--- src/rtl/seq_pkg.sv ---
// Shared definitions for the sequence player: FSM state encoding, colour
// constants and the fixed colour tables used by seq_rom.
package seq_pkg;

  typedef enum logic [1:0] {
    IDLE = 2'd0,
    SHOW = 2'd1,
    GAP  = 2'd2,
    FIN  = 2'd3
  } state_t;

  localparam logic [3:0] RED    = 4'b0001;
  localparam logic [3:0] GREEN  = 4'b0010;
  localparam logic [3:0] BLUE   = 4'b0100;
  localparam logic [3:0] YELLOW = 4'b1000;

  localparam int TABLE_STEPS = 16;

  localparam logic [3:0] SEQ0_TABLE [TABLE_STEPS] = '{
    RED, YELLOW, BLUE, YELLOW, RED, GREEN, BLUE, YELLOW,
    RED, GREEN, YELLOW, GREEN, RED, YELLOW, BLUE, GREEN
  };

  localparam logic [3:0] SEQ1_TABLE [TABLE_STEPS] = '{
    GREEN, BLUE, RED, YELLOW, BLUE, GREEN, YELLOW, RED,
    GREEN, RED, BLUE, YELLOW, RED, BLUE, GREEN, YELLOW
  };

  // Sequences 2 and 3 are simple rotations, handy for bring-up on the board.
  localparam logic [3:0] SEQ2_TABLE [TABLE_STEPS] = '{
    RED, GREEN, BLUE, YELLOW, RED, GREEN, BLUE, YELLOW,
    RED, GREEN, BLUE, YELLOW, RED, GREEN, BLUE, YELLOW
  };

  localparam logic [3:0] SEQ3_TABLE [TABLE_STEPS] = '{
    YELLOW, BLUE, GREEN, RED, YELLOW, BLUE, GREEN, RED,
    YELLOW, BLUE, GREEN, RED, YELLOW, BLUE, GREEN, RED
  };

endpackage

--- src/rtl/seq_rom.sv ---
// Combinational colour lookup: returns the one-hot colour for step 'address'
// of sequence 'sel'.
module seq_rom
  import seq_pkg::*;
#(
  parameter int SIZE  = 4,
  parameter int DEPTH = 16,
  parameter int NSEQ  = 4
) (
  input  logic [$clog2(NSEQ)-1:0]  sel,
  input  logic [$clog2(DEPTH)-1:0] address,
  output logic [SIZE-1:0]          colour
);

  logic [3:0] idx;
  logic [3:0] entry;

  assign idx = 4'(address);

  always_comb begin
    entry = 4'b0000;
    case (int'(sel))
      0:       entry = SEQ0_TABLE[idx];
      1:       entry = SEQ1_TABLE[idx];
      2:       entry = SEQ2_TABLE[idx];
      default: entry = SEQ3_TABLE[idx];
    endcase
  end

  assign colour = SIZE'(entry);

endmodule

--- src/rtl/seq_player.sv ---
// Plays a stored colour sequence one step at a time: each step is shown for
// ON_TICKS cycles followed by OFF_TICKS blank cycles, then a one-cycle done.
module seq_player
  import seq_pkg::*;
#(
  parameter int SIZE      = 4,
  parameter int DEPTH     = 16,
  parameter int NSEQ      = 4,
  parameter int ON_TICKS  = 8,
  parameter int OFF_TICKS = 2
) (
  input  logic                     clk,
  input  logic                     rst_n,
  input  logic                     start,
  input  logic                     stop,
  input  logic [$clog2(NSEQ)-1:0]  seq_sel,
  input  logic [$clog2(DEPTH):0]   len,
  output logic [SIZE-1:0]          saida,
  output logic [$clog2(DEPTH)-1:0] address,
  output logic                     busy,
  output logic                     done
);

  localparam int SW = $clog2(NSEQ);
  localparam int AW = $clog2(DEPTH);
  localparam int LW = AW + 1;
  localparam int TMAX = (ON_TICKS > OFF_TICKS) ? ON_TICKS : OFF_TICKS;
  localparam int TW = $clog2(TMAX + 1);

  localparam logic [TW-1:0] ON_LAST  = TW'(ON_TICKS - 1);
  localparam logic [TW-1:0] OFF_LAST = TW'((OFF_TICKS > 0) ? OFF_TICKS - 1 : 0);
  localparam logic [LW-1:0] LEN_MAX  = LW'(DEPTH);

  state_t        state, stateNext;
  logic [AW-1:0] addrNext;
  logic [TW-1:0] tick, tickNext;
  logic [SW-1:0] selReg, selNext;
  logic [LW-1:0] lenReg, lenNext;
  logic          lastStep;
  logic [SIZE-1:0] romColour;

  seq_rom #(
    .SIZE  (SIZE),
    .DEPTH (DEPTH),
    .NSEQ  (NSEQ)
  ) u_rom (
    .sel     (selReg),
    .address (address),
    .colour  (romColour)
  );

  // Comparing address+1 against len avoids underflow when len is zero.
  assign lastStep = (({1'b0, address} + LW'(1)) == lenReg);

  always_ff @(posedge clk or negedge rst_n) begin
    if (!rst_n) begin
      state   <= IDLE;
      address <= '0;
      tick    <= '0;
      selReg  <= '0;
      lenReg  <= '0;
    end else begin
      state   <= stateNext;
      address <= addrNext;
      tick    <= tickNext;
      selReg  <= selNext;
      lenReg  <= lenNext;
    end
  end

  always_comb begin
    stateNext = state;
    addrNext  = address;
    tickNext  = tick;
    selNext   = selReg;
    lenNext   = lenReg;
    if (stop) begin
      stateNext = IDLE;
      addrNext  = '0;
      tickNext  = '0;
    end else begin
      case (state)
        IDLE: begin
          if (start) begin
            selNext   = seq_sel;
            lenNext   = (len > LEN_MAX) ? LEN_MAX : len;
            addrNext  = '0;
            tickNext  = '0;
            stateNext = (len == '0) ? FIN : SHOW;
          end
        end
        SHOW: begin
          if (tick == ON_LAST) begin
            tickNext = '0;
            if (OFF_TICKS > 0) begin
              stateNext = GAP;
            end else if (lastStep) begin
              stateNext = FIN;
            end else begin
              addrNext = address + 1'b1;
            end
          end else begin
            tickNext = tick + 1'b1;
          end
        end
        GAP: begin
          if (tick == OFF_LAST) begin
            tickNext = '0;
            if (lastStep) begin
              stateNext = FIN;
            end else begin
              addrNext  = address + 1'b1;
              stateNext = SHOW;
            end
          end else begin
            tickNext = tick + 1'b1;
          end
        end
        FIN: begin
          stateNext = IDLE;
          addrNext  = '0;
        end
        default: begin
          stateNext = IDLE;
          addrNext  = '0;
          tickNext  = '0;
        end
      endcase
    end
  end

  assign saida = (state == SHOW) ? romColour : '0;
  assign busy  = (state == SHOW) || (state == GAP);
  assign done  = (state == FIN);

endmodule

--- config.mk ---
export PLATFORM = ihp-sg13g2
export DESIGN_NAME = seq_player
export DESIGN_NICKNAME = d
export VERILOG_FILES = /design/src/rtl/seq_pkg.sv /design/src/rtl/seq_rom.sv /design/src/rtl/seq_player.sv
export SDC_FILE = /design/constraint.sdc
export NUM_CORES = 1
export LEC_CHECK = 0
export BUFFER_PORTS_ARGS = -buffer_cell sg13g2_buf_2
export CORE_MARGIN = 18
export CORE_UTILIZATION = 35
export DETAILED_ROUTE_END_ITERATION = 10
export GPL_ROUTABILITY_DRIVEN = 0
export GPL_TIMING_DRIVEN = 0
export MAX_ROUTING_LAYER = Metal4
export PLACE_DENSITY = 0.63
export SYNTH_ARGS = -nofsm -noshare
export SYNTH_HDL_FRONTEND = slang
export SYNTH_SLANG_ARGS = --single-unit
--- constraint.sdc ---
create_clock -name clk -period 1 [get_ports clk]
set_input_delay 0.1 -clock clk [delete_from_list [all_inputs] [get_ports clk]]
set_output_delay 0.1 -clock clk [all_outputs]
set_load 0.02 [all_outputs]
After elaboration in Yosys (flattened, before gate mapping) --
Memory sizes are Yosys's and may differ from the RTL's. Cells that the tools add are included.
Storage, ports and cells: register bits 17, memories 4, output and inout port bits 10, bits of input ports 11, ROM bits 256
Memory list:
- (name not given) | depth 16, width 4, rd ports 1, clocked after memory_dff 0, wr ports 0, line seq_rom.sv:23 | 0: entry = SEQ0_TABLE[idx];
- (name not given) | depth 16, width 4, rd ports 1, clocked after memory_dff 0, wr ports 0, line seq_rom.sv:26 | default: entry = SEQ3_TABLE[idx];
- (name not given) | depth 16, width 4, rd ports 1, clocked after memory_dff 0, wr ports 0, line seq_rom.sv:24 | 1: entry = SEQ1_TABLE[idx];
- (name not given) | depth 16, width 4, rd ports 1, clocked after memory_dff 0, wr ports 0, line seq_rom.sv:25 | 2: entry = SEQ2_TABLE[idx];
Operators by class: bitwise operators 2, reductions and logical operators 10, order comparisons 2, add/subtract/negate cells 3, muxes and demuxes 27, eq/ne operators 12
Operators by type and width (count):
- 4-bit two-way mux | 16
- 4-bit case mux with 3 select lines | 3
- 2-bit two-way mux | 6
- 3-bit != test (second input constant) | 4
- 4-bit by 1-bit adder with 4-bit output (second input constant) | 2
- 2-bit case mux with 4 select lines | 1
- 4-bit nonzero test | 2
- 2-bit equality test (second input constant) | 3
- 3-bit AND reduction | 2
- 4-bit by 1-bit adder with 5-bit output (second input constant) | 1
- 5-bit equality test | 1
- 5-bit greater-or-equal comparator (second input constant) | 1
- 5-bit > comparator (second input constant) | 1
- 5-bit zero test | 1
- 5-bit two-way mux | 1
- 4-bit inverter with 5-bit output | 1
- 2-bit by 1-bit equality test with 1-bit output (second input constant) | 2
- 4-bit by 1-bit equality test with 1-bit output (second input constant) | 1
- 4-bit by 3-bit equality test with 1-bit output (second input constant) | 1
- 2-bit zero test | 2
- 4-bit AND reduction | 1
- 2-bit AND reduction | 1
- 1-bit logical OR | 1
- 1-bit inverter | 1

Depth between registers and ports, before layout --
word-level depth 6, gate-level depth with buffers 7, depth with buffers taken out 6

Hierarchy --
A second synthesis with hierarchy kept.
Unflattened totals: cells, all modules 183, area, all modules 2476.5 um2
Modules (own cells, without submodules):
- seq_player | cells an instance 125, seq. area each 832.8 um2, instances 1, area an instance 1879.7 um2
- seq_rom | cells an instance 58, seq. area each 0.0 um2, instances 1, area an instance 596.8 um2

Least setup slack after synthesis --
OpenSTA, ideal clock, no wires.
kind flip-flop to output port, start point reg address[1], end point out saida[0], data required time 0.900 ns, cell stages (with the launch flop) 8, setup slack -0.119 ns, arrival time 1.019 ns, cell sequence dfrbpq_1 > buf_2 > inv_1 > nor2_1 > nand2_1 > o21ai_1 > a221oi_1 > nor2_1
Between the ends: cells in the longest elaborated chain, start to end 6, elaborated cells on any way between the ends 15, classes of those cells 10 x mux; 1 x bitwise; 4 x memory
Ends and longest elaborated chain:
- from (decl) | line seq_player.sv:19 | output logic [$clog2(DEPTH)-1:0] address,
- from (signal assigned) | line seq_player.sv:64 | address <= addrNext;
- 4-bit inverter with 5-bit output (implied by the code) *
- memory read 16 x 4 bit, on equally long branches
- 4-bit two-way mux, on equally long branches (2 in series)
- 4-bit case mux with 3 select lines * | line seq_rom.sv:22 | case (int'(sel))
- 4-bit two-way mux * | line seq_player.sv:132 | assign saida = (state == SHOW) ? romColour : '0;
- to (decl) | line seq_player.sv:18 | output logic [SIZE-1:0] saida,
Mark *: on every way between the ends. The rest lies on a longest branch, timed or not. The select of a mux whose other input is x is not followed.

Worst setup path after layout --
start point reg address[1], end point out saida[1]
Same word-level chain as after synthesis.

==> results.ini <==
[final_layout]
layout.nets = 278
area_growth_pct = 59.47
fin_area_um2 = 3819
drive_above_1_share = 0.3209
n_fill_cell = 360
utilization = 0.5862
antenna_cells = 0

[die]
n_tap_cell = 0
initial_core_util = 0.3676
die_height_um = 118.7
io_pins = 21
core-area_um2 = 6516
dieArea_um2 = 14090
die_x_um = 118.7
placementRows = 21

[timing]
finalCritPeriodShare = 1.287
worstMarginPinSlew_ns = 0.2597
hold_viol = 0
fin_ws_ns = -0.2867
fmax_mhz = 777.2
drv_slew = 0
tns_ns = -2.181
clock_skew_ns = 0.002256
rsz0062_at_grt = true
relSlewSlack = 0.8964
min_period_ns = 1.287
setup_viol = 12
drv_fanout = 0

[routing]
viasPerCell = 6.056
remaining_drc_errors = 0
wirelength_mm = 6.400
drtPass1Iterations = 4
wl_per_cell_um = 23.88
vias = 1623
drt_iter0_drc = 112
route.antenna.remaining_nets = 0

[setup_path]
cp.arrival_ns = 1.19
reg2reg_from = address[3]$_DFFE_PN0P_
crit_start = address[1]$_DFFE_PN0P_
endpoint_kind = output port
path_class = flip-flop to output port
setup.worst_path.start_class = flip-flop
worstPathRequired_ns = 0.90
cp_max_fo = 5

[yosys]
ys_ff_latch = 17
yosys_warnings = 1
synth_flop_cell = dfrbpq_1
synth_area_um2 = 2395
syn_inst = 185
synth_area_leaders = dfrbpq_1 (35%), o21ai_1 (11%), nor2_1 (6.7%), nand2_1 (5.8%), a21oi_1 (4.2%)
synth_top_area_frac = 0.3478
synth.distinct_cells = 26
seq_area_frac_synth = 0.3478
synth.top_cells.by_count = o21ai_1 (29), nor2_1 (22), nand2_1 (19)
avgSynthCellArea_um2 = 12.95
synth.most_common_cell = o21ai_1
synth_nets = 196
yosys.area.top_type = dfrbpq_1

[cts]
cts-root-buf = buf_4
cts_tree = done
clk_latency_ns = 0.19
clkTransAtPathRegs_ns = 0.04
htree_num_levels = 2
cts_sinks = 17
cts_inserted_buffers = 5
cts.path.max_buffers = 2
cts-hold-fix-buffers = 0

[pwr]
peakVddDrop_mv = 4.769
p_leak_nw = 204.3
power_density_nw_per_um2 = 517.8

[grt]
grt_use_total = 0.08452
grt_pass1_vias = 1552
grt_pass1_wl_mm = 9.597
antenna_found_initial = 0
overflow = 0
grt_max_degree = 9

[min_path]
hp-class = input pin to asynchronous set/reset pin

[place]
placed_cell_area_um2 = 2709
dpl.hpwl_mm = 3.821
portBuffers = 20

[run]
cap_violations = 0

[status]
violations = setup timing
status = finished, violations left

-- path summary, 6_finish.rpt --
check	slack [ns]	endpoint	depth (start not counted)
setup / recovery	-0.29	saida[1]	10
hold / removal	0.09	tick[2]$_DFFE_PN0P_	1
setup reg to reg	-0.24	address[1]$_DFFE_PN0P_	9
hold reg to reg	0.29	lenReg[2]$_DFFE_PN0P_	2
max in group asynchronous	0.32	lenReg[1]$_DFFE_PN0P_	3
min in group clk	0.09	lenReg[2]$_DFFE_PN0P_	3
-- area by class of cell --
class                   instances  area [um^2]  share of cell area
multi-input cells             149         1511              0.3957
inverters                       8        61.69             0.01615
plain buffers                  10        201.4             0.05273
clock buffers                   5        72.58             0.01900
flip-flops and latches         17        847.3              0.2219
repair buffers                 76         1109              0.2903
clock inverters                 3        16.33            0.004276
-- layer usage --
layer	up-vias	wire, um	track usage
Metal3	60	2434	0.08776
Metal4	0	253	0
Metal5	-	0	-
Metal2	736	3712	0.1647
Metal1	827	-	-
-- repair_timing --
item,CTS,global route
pin swaps,21,21
setup buffers,29,14
gates resized for setup,63,29
endpoints found under the hold margin,0,0
setup endpoints to repair,19,19
-- flip-flops by register name, indices dropped and copies added (netlist names) --
name,cells
lenReg,5
tick,4
selReg,2
state,2
address,4
-- cell usage in the layout, fill, tap and decap left out, drive strengths merged --
cell / instances
or3: 2
nor2b: 4
dfrbpq: 17
o21ai: 29
a22oi: 5
nand2: 19
inv: 11
nor3: 11
nand3: 4
nor2: 22
a21o: 5
xor2: 3
mux2: 4
and2: 3
xnor2: 3
nor4: 1
nand2b: 9
nand4: 3
nand3b: 3
and3: 2
a21oi: 11
a221oi: 4
buf: 91
or2: 2
-- logic make-up (layout without fill, tap and decap cells) --
| logic type | Yosys count | in the layout | share of synthesized area |
|---|---|---|---|
| AND/OR/NAND/NOR | 85 | 85 | 0.3046 |
| multiplexers | 4 | 4 | 0.03031 |
| flip-flops | 17 | 17 | 0.3478 |
| buffers and inverters | 19 | 102 | 0.05607 |
| XOR/XNOR | 6 | 6 | 0.03637 |
| AO/OA/AOI/OAI | 54 | 54 | 0.2249 |
-- stage by stage --
step                total power, mW  hold WS [ns]  worst slack, ns  cells
finish                        1.978       0.08548          -0.2867    268
global route                  2.077       0.07234          -0.3675    268
CTS                           1.925       0.07963          -0.2272    254
detailed placement            1.446        0.2797          -0.3337    219
global placement              1.427        0.2772          -0.1642    205
floorplan                     1.329        0.1558         -0.05433    185
-- worst max-delay path, cell delays in order (launching register included) --
cell and delay, ns:
dfrbpq_2 0.20, buf_8 0.08, buf_16 0.07, inv_8 0.03, buf_16 0.07, buf_16 0.07, o21ai_1 0.06, o21ai_1 0.10
a22oi_1 0.13, a21oi_2 0.10, buf_8 0.09
-- where the power goes --
part	switching [mW]	internal [mW]
sequential	0.0440	1.02
clock	0.164	0.192
combinational	0.257	0.296
total	0.465	1.51
Note: power is estimated with default switching activity, not from simulation.
